--- src/rtl/booth_pkg.sv ---
// Shared types and helpers for the iterative radix-4 Booth multiplier.
// Weight codes are 3-bit two's-complement multiples of the multiplicand.
package booth_pkg;

  typedef enum logic [1:0] {
    IDLE = 2'b00,
    RUN  = 2'b01,
    DONE = 2'b10
  } state_t;

  localparam logic [2:0] WT_ZERO = 3'b000;
  localparam logic [2:0] WT_P1   = 3'b001;
  localparam logic [2:0] WT_P2   = 3'b010;
  localparam logic [2:0] WT_N2   = 3'b110;
  localparam logic [2:0] WT_N1   = 3'b111;

  // Recode one overlapping multiplier triplet {b[2k+1], b[2k], b[2k-1]}.
  function automatic logic [2:0] booth_enc(input logic [2:0] triplet);
    logic [2:0] w_code;
    case (triplet)
      3'b000, 3'b111: w_code = WT_ZERO;
      3'b001, 3'b010: w_code = WT_P1;
      3'b011:         w_code = WT_P2;
      3'b100:         w_code = WT_N2;
      default:        w_code = WT_N1;
    endcase
    return w_code;
  endfunction

endpackage

--- src/rtl/booth_pp_gen.sv ---
// Combinational Booth partial-product generator: weight * a, sign-extended to 2W.
// W+2 bits of headroom cover -2 * (-2^(W-1)) without overflow.
module booth_pp_gen
  import booth_pkg::*;
#(
  parameter int W = 8
) (
  input  logic [2:0]     weight,
  input  logic [W-1:0]   a,
  output logic [2*W-1:0] pp
);

  logic [W+1:0] w_a_ext;
  logic [W+1:0] w_a_dbl;
  logic [W+1:0] w_pp_n;

  assign w_a_ext = {{2{a[W-1]}}, a};
  assign w_a_dbl = {w_a_ext[W:0], 1'b0};

  always_comb begin
    w_pp_n = '0;
    case (weight)
      WT_P1:   w_pp_n = w_a_ext;
      WT_P2:   w_pp_n = w_a_dbl;
      WT_N1:   w_pp_n = -w_a_ext;
      WT_N2:   w_pp_n = -w_a_dbl;
      default: w_pp_n = '0;
    endcase
  end

  assign pp = {{(W-2){w_pp_n[W+1]}}, w_pp_n};

endmodule

--- src/rtl/booth_iter_mult_ctrl.sv ---
// Iterative signed radix-4 Booth multiplier: one Booth digit per clock into a
// 2W-bit accumulator, with valid/ready handshakes on operand and result sides.
module booth_iter_mult_ctrl
  import booth_pkg::*;
#(
  parameter int W      = 8,
  parameter int STEP_W = $clog2(W/2)
) (
  input  logic           clk,
  input  logic           rst,
  input  logic           in_valid,
  output logic           in_ready,
  input  logic [W-1:0]   a,
  input  logic [W-1:0]   b,
  output logic           out_valid,
  input  logic           out_ready,
  output logic [2*W-1:0] product,
  output logic           busy
);

  localparam logic [STEP_W-1:0] LAST_STEP = STEP_W'(W/2 - 1);

  state_t             r_state;
  state_t             w_state_next;
  logic [2*W-1:0]     r_acc;
  logic [W-1:0]       r_a_q;
  logic [W-1:0]       r_b_q;
  logic [STEP_W-1:0]  r_step;

  logic               w_load;
  logic [W:0]         w_b_ext;
  logic [2:0]         w_trip [W/2];
  logic [2:0]         w_weight;
  logic [2*W-1:0]     w_pp;
  logic [2*W-1:0]     w_pp_shift;

  // Multiplier with the implicit b[-1]=0 appended, then split into digit triplets.
  assign w_b_ext = {r_b_q, 1'b0};

  for (genvar gi = 0; gi < W/2; gi++) begin : g_digit
    assign w_trip[gi] = w_b_ext[2*gi +: 3];
  end

  assign w_weight   = booth_enc(w_trip[r_step]);
  assign w_pp_shift = w_pp << {r_step, 1'b0};

  booth_pp_gen #(.W(W)) u_pp_gen (
    .weight (w_weight),
    .a      (r_a_q),
    .pp     (w_pp)
  );

  assign w_load = in_valid & in_ready;

  // State register
  always_ff @(posedge clk or posedge rst) begin
    if (rst) begin
      r_state <= IDLE;
    end else begin
      r_state <= w_state_next;
    end
  end

  // Next-state logic
  always_comb begin
    w_state_next = r_state;
    case (r_state)
      IDLE: if (w_load) w_state_next = RUN;
      RUN:  if (r_step == LAST_STEP) w_state_next = DONE;
      DONE: begin
        if (out_ready) w_state_next = in_valid ? RUN : IDLE;
      end
      default: w_state_next = IDLE;
    endcase
  end

  // Outputs; product is masked outside DONE so partial sums never leak.
  always_comb begin
    in_ready  = !rst && ((r_state == IDLE) || ((r_state == DONE) && out_ready));
    out_valid = (r_state == DONE);
    busy      = (r_state == RUN);
    product   = (r_state == DONE) ? r_acc : '0;
  end

  // Operand capture and digit-serial accumulation
  always_ff @(posedge clk or posedge rst) begin
    if (rst) begin
      r_acc  <= '0;
      r_a_q  <= '0;
      r_b_q  <= '0;
      r_step <= '0;
    end else if (w_load) begin
      r_acc  <= '0;
      r_a_q  <= a;
      r_b_q  <= b;
      r_step <= '0;
    end else if (r_state == RUN) begin
      r_acc  <= r_acc + w_pp_shift;
      r_step <= r_step + STEP_W'(1);
    end
  end

endmodule
--- config.mk ---
export PLATFORM = ihp-sg13g2
export DESIGN_NAME = booth_iter_mult_ctrl
export DESIGN_NICKNAME = d
export VERILOG_FILES = /design/src/rtl/booth_pkg.sv /design/src/rtl/booth_pp_gen.sv /design/src/rtl/booth_iter_mult_ctrl.sv
export SDC_FILE = /design/constraint.sdc
export NUM_CORES = 1
export LEC_CHECK = 0
export BUFFER_PORTS_ARGS = -buffer_cell sg13g2_buf_2
export CAP_MARGIN = 20
export CORE_MARGIN = 35
export CORE_UTILIZATION = 45
export DETAILED_ROUTE_END_ITERATION = 16
export MAX_ROUTING_LAYER = Metal4
export PLACE_DENSITY_LB_ADDON = 0.2
export SETUP_SLACK_MARGIN = 0.5
export SLEW_MARGIN = 0
export SYNTH_ARGS = -nofsm -noshare
export SYNTH_HDL_FRONTEND = slang
export SYNTH_SLANG_ARGS = --single-unit
--- constraint.sdc ---
create_clock -name clk -period 7.6 [get_ports clk]
set_clock_uncertainty 0.15 [all_clocks]
set_input_delay 1.52 -clock clk [delete_from_list [all_inputs] [get_ports clk]]
set_output_delay 1.52 -clock clk [all_outputs]
set_load 0.01 [all_outputs]
# --- After elaboration in Yosys (flattened, before gate mapping) ---
# Index checks and enable logic that the tools add are counted.
totals:
  reg_bits: 36
  input_bits: 20
  out_inout_bits: 19
  wordCells: 53
classes:
  add_sub_neg: 4
  n_lt_le_gt_ge: 1
  eq_ne: 15
  n_shift: 1
  mux: 15
  n_bitwise: 2
  n_reduce_logical: 10
op_table:
  columns: ["op", "n"]
  rows:
  - ["16-bit 2-to-1 mux", 3]
  - ["10-bit one-hot mux with 4 select lines", 1]
  - ["10-bit negation", 2]
  - ["16-bit adder", 1]
  - ["16-bit by 3-bit << shifter with 16-bit output", 1]
  - ["3-bit == test, second input constant", 4]
  - ["3-bit one-hot mux with 4 select lines", 1]
  - ["2-bit 2-to-1 mux", 5]
  - ["3-bit by 2-bit == test with 1-bit output, second input constant", 3]
  - ["3-bit binary-select mux with 2-bit select", 1]
  - ["3-bit by 1-bit == test with 1-bit output, second input constant", 2]
  - ["3-bit 2-to-1 mux", 2]
  - ["2-bit one-hot mux with 3 select lines", 1]
  - ["2-bit == test, second input constant", 2]
  - ["2-bit by 1-bit != test with 1-bit output, second input constant", 2]
  - ["2-bit OR reduction", 2]
  - ["3-bit >= comparator, second input constant", 1]
  - ["3-bit zero test", 1]
  - ["2-bit NOT with 3-bit output", 1]
  - ["3-bit AND reduction", 1]
  - ["2-bit by 1-bit adder with 2-bit output, second input constant", 1]
  - ["2-bit by 1-bit == test with 1-bit output, second input constant", 1]
  - ["1-bit logical AND", 2]
  - ["2-bit zero test", 1]
  - ["other kinds (6)", 6]

# --- Depth between registers and ports, before layout ---
# Gate-level depths: netlist (run 1).
depth:
  word_depth: 13
  depth_mapped: 21

# --- By module ---
# A second synthesis (run 1) with hierarchy kept.
unflattened:
  cells_unflattened: 400
  area_unflattened_um2: 5785.6
modules_own_cells:
  columns: ["module", "instances", "cells_per_inst", "area_each_um2", "seq_area_each_um2"]
  rows:
  - ["booth_iter_mult_ctrl", 1, 299, 4775.0, 1763.6]
  - ["booth_pp_gen", 1, 101, 1010.5, 0.0]

# --- Least setup slack after synthesis (run 1) ---
# No wires, ideal clock.
synth_path:
  path_kind: "input to output"
  startpoint: "input port out_ready"
  endpoint: "output port in_ready"
  t_arrival_ns: 1.780
  required_ns: 5.930
  path_slack_ns: 4.150
  cell_stages: 2
  path_cell_list: "nor2b_1 -> nor3_1"
synth_via:
  elab_chain_len: 3
synth_lines:
  columns: ["element", "line", "text"]
  rows:
  - ["from (decl)", "booth_iter_mult_ctrl.sv:16", "input logic out_ready,"]
  - ["1-bit logical AND", "booth_iter_mult_ctrl.sv:79", "in_ready = !rst && ((r_state == IDLE) || ((r_state == DONE) && out_ready));"]
  - ["1-bit logical OR", "booth_iter_mult_ctrl.sv:79", null]
  - ["1-bit logical AND", "booth_iter_mult_ctrl.sv:79", null]
  - ["to (decl)", "booth_iter_mult_ctrl.sv:12", "output logic in_ready,"]
# Every way passes these cells.

# --- Worst setup path in the final report (run 1) ---
# Same ends and word-level chain as after synthesis.

==> flow_summary.toml, run 1 <==
[yosys]
netlist-cell-type-count = 37
mappedNetlistNets = 442
average_cell_area_after_synthesis_um2 = 13.93
post_synth_inst_count = 422
synthTopCellsByArea = "sg13g2_dfrbpq_1, sg13g2_o21ai_1, sg13g2_mux2_1, sg13g2_and2_1, sg13g2_nand2_1"
yosys_warnings = 1
yosysTopAreaCellShare_pct = 29.99
ys_ff_latch = 36
syn-cell-area_mm2 = 0.005880
synthDominantAreaCellType = "sg13g2_dfrbpq_1"
yosysSeqAreaShare_pct = 29.99

[grt]
initial_antenna_violation_count = 0
grt_pass1_wl_um = 18370
grt_start_max_net_pins = 9
first_global_vias = 2962
groute.usage.overall_pct = 6.438
overflow = 0

[timing]
tightest_slew_ps = 457.9
min_period_ps = 3623
pins_over_their_fanout_limit = 0
final_min_period_over_clock_period_pct = 47.67
unrepaired_setup_endpoints_after_global_routing = "false"
fmax_mhz = 276.0
final_number_of_setup_violating_endpoints = 0
slew_headroom_pct = 81.74
hold_violations = 0
maxSlewViolCount = 0
final_tns_setup_ps = 0

[clock_network]
hold_buffers = 0
h_tree_levels = 3
ctsResizeCount = 0
clkSinkCount = 36
cts_buffer_depth = 2
cts_buffers = 9
cts.repair_timing.setup_buffer_count = 0
cts_root_buffer = "sg13g2_buf_4"
tritoncts = "built"
worst_skew_pair.late_latency_ps = 230
path_clk_slew_ps = 40

[detailed_routing]
metal3_length_um = 5354
drt_first_iter_violations = 144
metal2Wirelength_um = 5900
detailedRoute.firstPassIterationCount = 4
drt-vias-per-instance = 6.391
detailroute.via_count = 2959
avgRoutedWirePerCell_um = 25.03
wl_um = 11590
route.detailed.drc = 0
antenna_violating_nets_post_route = 0
routed-wl-metal4_um = 336

[finish]
syn2layout_area_growth_pct = 4.536
num-nets-final = 481
mostFrequentLayoutCells = "sg13g2_o21ai_1, sg13g2_buf_2, sg13g2_dfrbpq_1, sg13g2_nand2_1, sg13g2_inv_1"
layout.cells.most_common = "sg13g2_o21ai_1"
num_antenna_cells = 0
drive_above_1_share_pct = 12.31
nFillCells = 753

[die]
full_die_area_mm2 = 0.03397
tap-cell-count = 0
fp.dieW_um = 184.3
num_io_pins = 39
placeableCoreArea_mm2 = 0.01252
floorplan.initialDensity_pct = 46.96
chipHeight_um = 184.3
rows = 29

[worst_setup_path]
cp_data_required_time_ps = 5930
worst_ep_arrival_time_ps = 1950
timing.critical_path.to_type = "output port"
setup.worst_path.start_class = "input pin"
timing.critical_path.fanout_max = 3
path_class = "in2out"

[place]
place_hpwl_um = 9336
final_estimated_routing_congestion_in_global_placement = 0.6162
port_buffers = 38

[min_path]
worstHoldPathType = "reg2reg"

[status]
status = "finished clean"

[flow_run]
maxCapViolCount = 0
cells by family after synthesis:
| group | count (synthesis) | synth area share [%] |
|---|---|---|
| buf+inv | 63 | 9.628 |
| xor+xnor | 16 | 3.950 |
| compound gates | 108 | 18.78 |
| simple gates | 170 | 27.00 |
| mux | 29 | 10.65 |
| flops | 36 | 29.99 |
Yosys cell counts:
cell type and n:
sg13g2_o21ai_1 49, sg13g2_dfrbpq_1 36, sg13g2_nand2_1 33, sg13g2_and2_1 30, sg13g2_inv_1 27, sg13g2_mux2_1 24, sg13g2_nor2_1 24, sg13g2_buf_1 23
sg13g2_a21oi_1 20, sg13g2_a22oi_1 17, sg13g2_nand3_1 15, sg13g2_a21o_1 14, sg13g2_nor2b_1 12, sg13g2_xnor2_1 11, sg13g2_nor3_1 9, sg13g2_buf_2 7
sg13g2_nand2b_1 7, sg13g2_a221oi_1 6, sg13g2_and3_1 6, sg13g2_mux4_1 5, sg13g2_or2_1 5, sg13g2_or3_1 5, sg13g2_xor2_1 5, sg13g2_nand3b_1 4
sg13g2_nor4_1 4, sg13g2_buf_16 3, sg13g2_nand4_1 3, sg13g2_or4_1 3, sg13g2_a21oi_2 2, sg13g2_and4_1 2, sg13g2_buf_4 2, sg13g2_nor2b_2 2
sg13g2_nor3_2 2, sg13g2_nor4_2 2, sg13g2_buf_8 1, sg13g2_nand2_2 1, sg13g2_or3_2 1
through the flow:
step | hold slack [ps] | cell area [um2] | instances | setup slack [ps] | utilization (%)
after global placement | 149.6 | 5995 | 450 | 3997 | 47.87
after CTS | 173.6 | 6147 | 463 | 3970 | 49.09
final | 171.0 | 6147 | 463 | 3977 | 49.09
after global routing | 189.0 | 6147 | 463 | 3768 | 49.09
after floorplan | 134.5 | 5880 | 422 | 4150 | -
after detailed placement | 158.6 | 5995 | 450 | 3971 | 47.87
metal layers:
metal / part of all wire [%] / GRT usage (%)
Metal2: 51 / 11.17
Metal4: 2.9 / 0
Metal5: 0 / -
Metal3: 46 / 7.789
path summary, 6_finish.rpt:
check | start | cells after the start | slack (ps) | end
worst max register to register | r_step[0] | 19 | 4060 | r_acc[14]
worst min register to register | r_acc[15] | 2 | 170 | r_acc[15]
worst max-delay path | out_ready | 4 | 3980 | in_ready
worst min-delay path | r_acc[15] | 2 | 170 | r_acc[15]
min in group asynchronous | rst | 3 | 1570 | r_b_q[7]
max in group asynchronous | rst | 5 | 5130 | r_a_q[1]
worst max-delay path: stages:
cell	delay [ps]
sg13g2_buf_2	50
sg13g2_nor2b_1	50
sg13g2_nor3_1	190
sg13g2_buf_2	150
sequential cells by signal (all words and copies together) (netlist names):
signal	count
r_acc	16
r_a_q	8
r_b_q	8
r_state	2
r_step	2
final cells by class:
cell class | count | area [um2] | area share [%]
clock buffer | 9 | 130.6 | 2.125
clock inverter | 4 | 21.77 | 0.3542
inverter | 27 | 147.0 | 2.391
multi-input combinational | 323 | 3551 | 57.76
sequential | 36 | 1764 | 28.69
timing repair buffer | 64 | 533.4 | 8.678
Power of run 1 is not shown: default switching activity piles up to over one toggle a cycle in this logic, so the estimate is an artifact.
==> inputs of run 2 (changes only) <==
==> constraint.sdc (replaced) <==
create_clock -name clk -period 3.7 [get_ports clk]
set_clock_uncertainty 0.15 [all_clocks]
set_input_delay 0.74 -clock clk [delete_from_list [all_inputs] [get_ports clk]]
set_output_delay 0.74 -clock clk [all_outputs]
set_load 0.01 [all_outputs]
==> flow_summary.toml, run 2 (synthesized netlist as in run 1, its figures left out) <==
[worst_setup_path]
path_class = "reg2reg"
cp_slowest_stage_delay_ps = 250
timing.critical_path.to_type = "register"
critPathSlowestCell = "sg13g2_mux4_1"
worst_ep_arrival_time_ps = 3060
critical_path_buf_inv_count = 2
path_common_cell = "sg13g2_o21ai_1"
worst_path_dominant_cell_family = "compound AO/OA/AOI/OAI gates"
setup.reg_to_reg.worst_slack_ps = 590
cp_data_required_time_ps = 3650
timing.critical_path.fanout_max = 7
setup.worst_path.start_class = "register"
critical_path.cell_chain = "mux4_1 -> a221oi_1 -> buf_2 -> buf_2 -> or4_1 -> nand3_1 -> o21ai_1 -> mux2_1 -> mux2_2 -> nor2_1 -> and2_1 -> o21ai_1 -> a21oi_1 -> or3_2 -> a221oi_1 -> nor4_2 -> xnor2_1 -> or3_1 -> o21ai_1"

[timing]
pins_over_their_fanout_limit = 0
final_number_of_setup_violating_endpoints = 0
fin_worst_hold_slack_ps = 167.7
maxSlewViolCount = 0
slew_headroom_pct = 83.13
final_min_period_over_clock_period_pct = 84.01
unrepaired_setup_endpoints_after_global_routing = "true"
hold_violations = 0
tightest_slew_ps = 423.0
fmax_mhz = 321.7
final_tns_setup_ps = 0
min_period_ps = 3109

[status]
status = "finished clean"

[grt]
groute.usage.overall_pct = 6.573
top_usage_layer = "Metal2"
first_global_vias = 3035
global_route.usage.metal2_pct = 11.26
overflow = 0
groute.layer.metal3.usage_pct = 8.065
initial_antenna_violation_count = 0
grt_pass1_wl_um = 18740
grt_use_metal4_pct = 0
grt_start_max_net_pins = 9

[die]
fp.dieW_um = 184.3
floorplan.initialDensity_pct = 46.96
full_die_area_mm2 = 0.03397
tap-cell-count = 0
chipHeight_um = 184.3
num_io_pins = 39
placeableCoreArea_mm2 = 0.01252
rows = 29

[min_path]
worstHoldPathType = "reg2reg"

[clock_network]
tritoncts = "built"
h_tree_levels = 3
cts_buffer_depth = 2
path_clk_slew_ps = 50
worst_skew_pair.late_latency_ps = 230
cts_root_buffer = "sg13g2_buf_4"
clkSinkCount = 36
cts_buffers = 9
hold_buffers = 0

[finish]
fin_area_mm2 = 0.006612
syn2layout_area_growth_pct = 12.43
largest_register_ffs = 16
mostFrequentLayoutCells = "sg13g2_buf_1, sg13g2_o21ai_1, sg13g2_buf_2, sg13g2_dfrbpq_1, sg13g2_nand2_1"
num-nets-final = 531
nFillCells = 761
layout.cells.most_common = "sg13g2_buf_1"
drive_above_1_share_pct = 15.59
registers.top_by_ff_count = "r_acc"
num_antenna_cells = 0
reg_top3 = "r_acc (16), r_a_q (8), r_b_q (8)"

[place]
placed_area_mm2 = 0.006011
final_estimated_routing_congestion_in_global_placement = 0.6170
place_hpwl_um = 9254
port_buffers = 38

[detailed_routing]
wl_um = 12280
detailedRoute.firstPassIterationCount = 4
drt-vias-per-instance = 6.094
avgRoutedWirePerCell_um = 23.93
detailroute.via_count = 3126
route.detailed.drc = 0
drt_first_iter_violations = 151
antenna_violating_nets_post_route = 0

[flow_run]
maxCapViolCount = 0
## run 2: changes by cell type in the layout (fill, tap and decap cells not counted), sizes merged
cell	before	now
buf	73	123
## run 2: area by class of cell
cell class / count / area [um2] / area share [%]
Clock buffer: 9 / 130.6 / 1.976
Clock inverter: 4 / 21.77 / 0.3293
Inverter: 27 / 148.8 / 2.250
Multi-Input combinational cell: 323 / 3594 / 54.36
Sequential cell: 36 / 1767 / 26.73
Timing Repair Buffer: 114 / 948.9 / 14.35
## run 2: what timing repair did
item / in CTS / in global routing
gates cloned: 0 / 0
setup buffers: 10 / 38
resized for setup: 4 / 16
endpoints found under the setup margin: 3 / 5
pin swaps: 3 / 28
## run 2: worst paths after layout
kind	to	cells after the start	start
worst max-delay path	r_acc[15]	19	r_step[0]
worst min-delay path	r_b_q[0]	1	r_b_q[0]
worst max register to register	r_acc[15]	19	r_step[0]
worst min register to register	r_b_q[0]	1	r_b_q[0]
max in group asynchronous	r_a_q[1]	5	rst
min in group asynchronous	r_step[1]	2	rst
## run 2: through the flow
step,setup WS (ps),cells,utilization (%)
6_report,591.5,513,52.80
5_1_grt,388.3,513,52.80
4_1_cts,506.1,475,49.91
3_5_place_dp,337.9,452,48.00
3_3_place_gp,428.7,452,48.00
2_1_floorplan,816.6,422,-
## run 2: metal layers
metal | wire length [um] | vias to the layer above
Metal5 | 0 | -
Metal4 | 319 | 0
Metal1 | - | 1677
Metal2 | 6254 | 1394
Metal3 | 5701 | 55
Power of run 2 is left out for the same reason.
==> inputs of run 3 (changes only) <==
==> constraint.sdc (replaced) <==
create_clock -name clk -period 2.65 [get_ports clk]
set_clock_uncertainty 0.15 [all_clocks]
set_input_delay 0.53 -clock clk [delete_from_list [all_inputs] [get_ports clk]]
set_output_delay 0.53 -clock clk [all_outputs]
set_load 0.01 [all_outputs]
==> flow_summary.toml, run 3 (synthesized netlist as in run 1, its figures left out) <==
[finish]
syn2layout_area_growth_pct = 27.15
num_antenna_cells = 0
layout.cells.most_common = "sg13g2_buf_1"
largest_register_ffs = 16
fin_area_mm2 = 0.007477
num-nets-final = 635
drive_above_1_share_pct = 17.02
fin_util_pct = 59.71
mostFrequentLayoutCells = "sg13g2_buf_1, sg13g2_buf_2, sg13g2_o21ai_1, sg13g2_dfrbpq_1, sg13g2_inv_1"
reg_top3 = "r_acc (16), r_a_q (8), r_b_q (8)"
registers.top_by_ff_count = "r_acc"
instances_no_fill = 617

[place]
placed_cells_incl_taps = 544
placed_area_mm2 = 0.006733
final_estimated_routing_congestion_in_global_placement = 0.6172
port_buffers = 38
place_hpwl_um = 10290

[clock_network]
cts_root_buffer = "sg13g2_buf_4"
h_tree_levels = 3
worst_skew_pair.late_latency_ps = 230
hold_buffers = 0
cts_buffers = 9
clkSinkCount = 36
cts_buffer_depth = 2
path_clk_slew_ps = 50
tritoncts = "built"

[worst_setup_path]
timing.critical_path.from = "r_step[0]"
timing.critical_path.to_type = "register"
timing.critical_path.to = "r_acc[15]"
timing.critical_path.fanout_max = 6
setup.reg_to_reg.worst_slack_ps = -430
setup.worst_path.start_class = "register"
r2r_end = "r_acc[15]"
reg2regPathDepth = 22
path_class = "reg2reg"
cp_data_required_time_ps = 2610
worst_ep_arrival_time_ps = 3040
regToRegStartpoint = "r_step[0]"

[timing]
slew_headroom_pct = 90.81
maxSlewViolCount = 0
hold_violations = 0
final_min_period_over_clock_period_pct = 116.1
fmax_mhz = 325.1
final_number_of_setup_violating_endpoints = 11
pins_over_their_fanout_limit = 0
final_tns_setup_ps = -3388
min_period_ps = 3076
tightest_slew_ps = 230.4
unrepaired_setup_endpoints_after_global_routing = "true"
fin_ws_ps = -426.5

[die]
floorplan.initialDensity_pct = 46.96
placeableCoreArea_mm2 = 0.01252
full_die_area_mm2 = 0.03397
num_io_pins = 39
chipHeight_um = 184.3
fp.dieW_um = 184.3
rows = 29
tap-cell-count = 0

[grt]
first_global_vias = 3382
groute.usage.overall_pct = 7.290
grt_pass1_wl_um = 21180
grt_start_max_net_pins = 9
overflow = 0
initial_antenna_violation_count = 0

[detailed_routing]
detailroute.via_count = 3508
wl_um = 13720
antenna_violating_nets_post_route = 0
avgRoutedWirePerCell_um = 22.23
route.detailed.drc = 0
drt_first_iter_violations = 175
detailedRoute.firstPassIterationCount = 4
drt-vias-per-instance = 5.686

[status]
failed_checks = "negative setup slack"
status = "complete, but fails checks"

[flow_run]
maxCapViolCount = 0

[min_path]
worstHoldPathType = "reg2reg"
## run 3: cell types whose count changed in the layout (fill, tap and decap cells not counted), moves of 2 or more
cell and delta:
sg13g2_nand2_1 -2, sg13g2_buf_2 +18, sg13g2_buf_8 +4, sg13g2_buf_1 +83, sg13g2_a21oi_1 -3, sg13g2_a21oi_2 +3, sg13g2_nand2_2 +2
## run 3: what timing repair did
action,CTS,global route
endpoints found under the setup margin,11,13
endpoints found under the hold margin,0,0
setup buffers,43,17
pin swaps,30,34
resized for setup,16,21
## run 3: worst min path at each step
stage          startpoint         to  slack, ps  depth (start not counted)
2_1_floorplan   r_acc[15]  r_acc[15]        130                          2
3_3_place_gp    r_acc[15]  r_acc[15]        170                          2
3_5_place_dp    r_acc[15]  r_acc[15]        170                          2
4_1_cts         r_acc[15]  r_acc[15]        180                          2
5_1_grt         r_acc[15]  r_acc[15]        200                          2
6_report        r_acc[15]  r_acc[15]        180                          2
## run 3: critical path, stage by stage, from the launching register on
cell	delay, ps
sg13g2_dfrbpq_2	220
sg13g2_mux4_1	240
sg13g2_a221oi_1	140
sg13g2_buf_8	140
sg13g2_buf_2	80
sg13g2_buf_8	70
sg13g2_or4_1	80
sg13g2_nand3_1	80
sg13g2_o21ai_1	190
sg13g2_mux2_1	160
sg13g2_mux2_2	130
sg13g2_nand2_2	80
sg13g2_and2_1	90
sg13g2_o21ai_1	150
sg13g2_buf_2	130
sg13g2_a21oi_2	60
sg13g2_buf_1	70
sg13g2_or3_2	160
sg13g2_a221oi_1	180
sg13g2_nor4_2	80
sg13g2_xnor2_1	110
sg13g2_or3_1	140
sg13g2_o21ai_1	30
## run 3: layout make-up
type | instances | area [um2]
repair buffers | 218 | 1794
inverters | 27 | 147.0
multi-input cells | 323 | 3616
flip-flops and latches | 36 | 1767
clock buffers | 9 | 130.6
fillers | 708 | 5046
clock inverters | 4 | 21.77
## run 3: per-layer routing
metal,vias up,wire (um),track usage (%)
Metal1,1890,-,-
Metal4,0,654,0
Metal5,-,0,-
Metal2,1509,7089,13.08
Metal3,109,5972,8.474
## run 3: metrics by stage
stage               hold WS (ps)  worst slack [ps]
global route               196.4            -627.2
global placement           165.5            -263.7
detailed placement         170.0            -307.4
finish                     181.9            -426.5
CTS                        183.5            -262.4
floorplan                  134.5            -179.8
Power of run 3 is left out for the same reason.
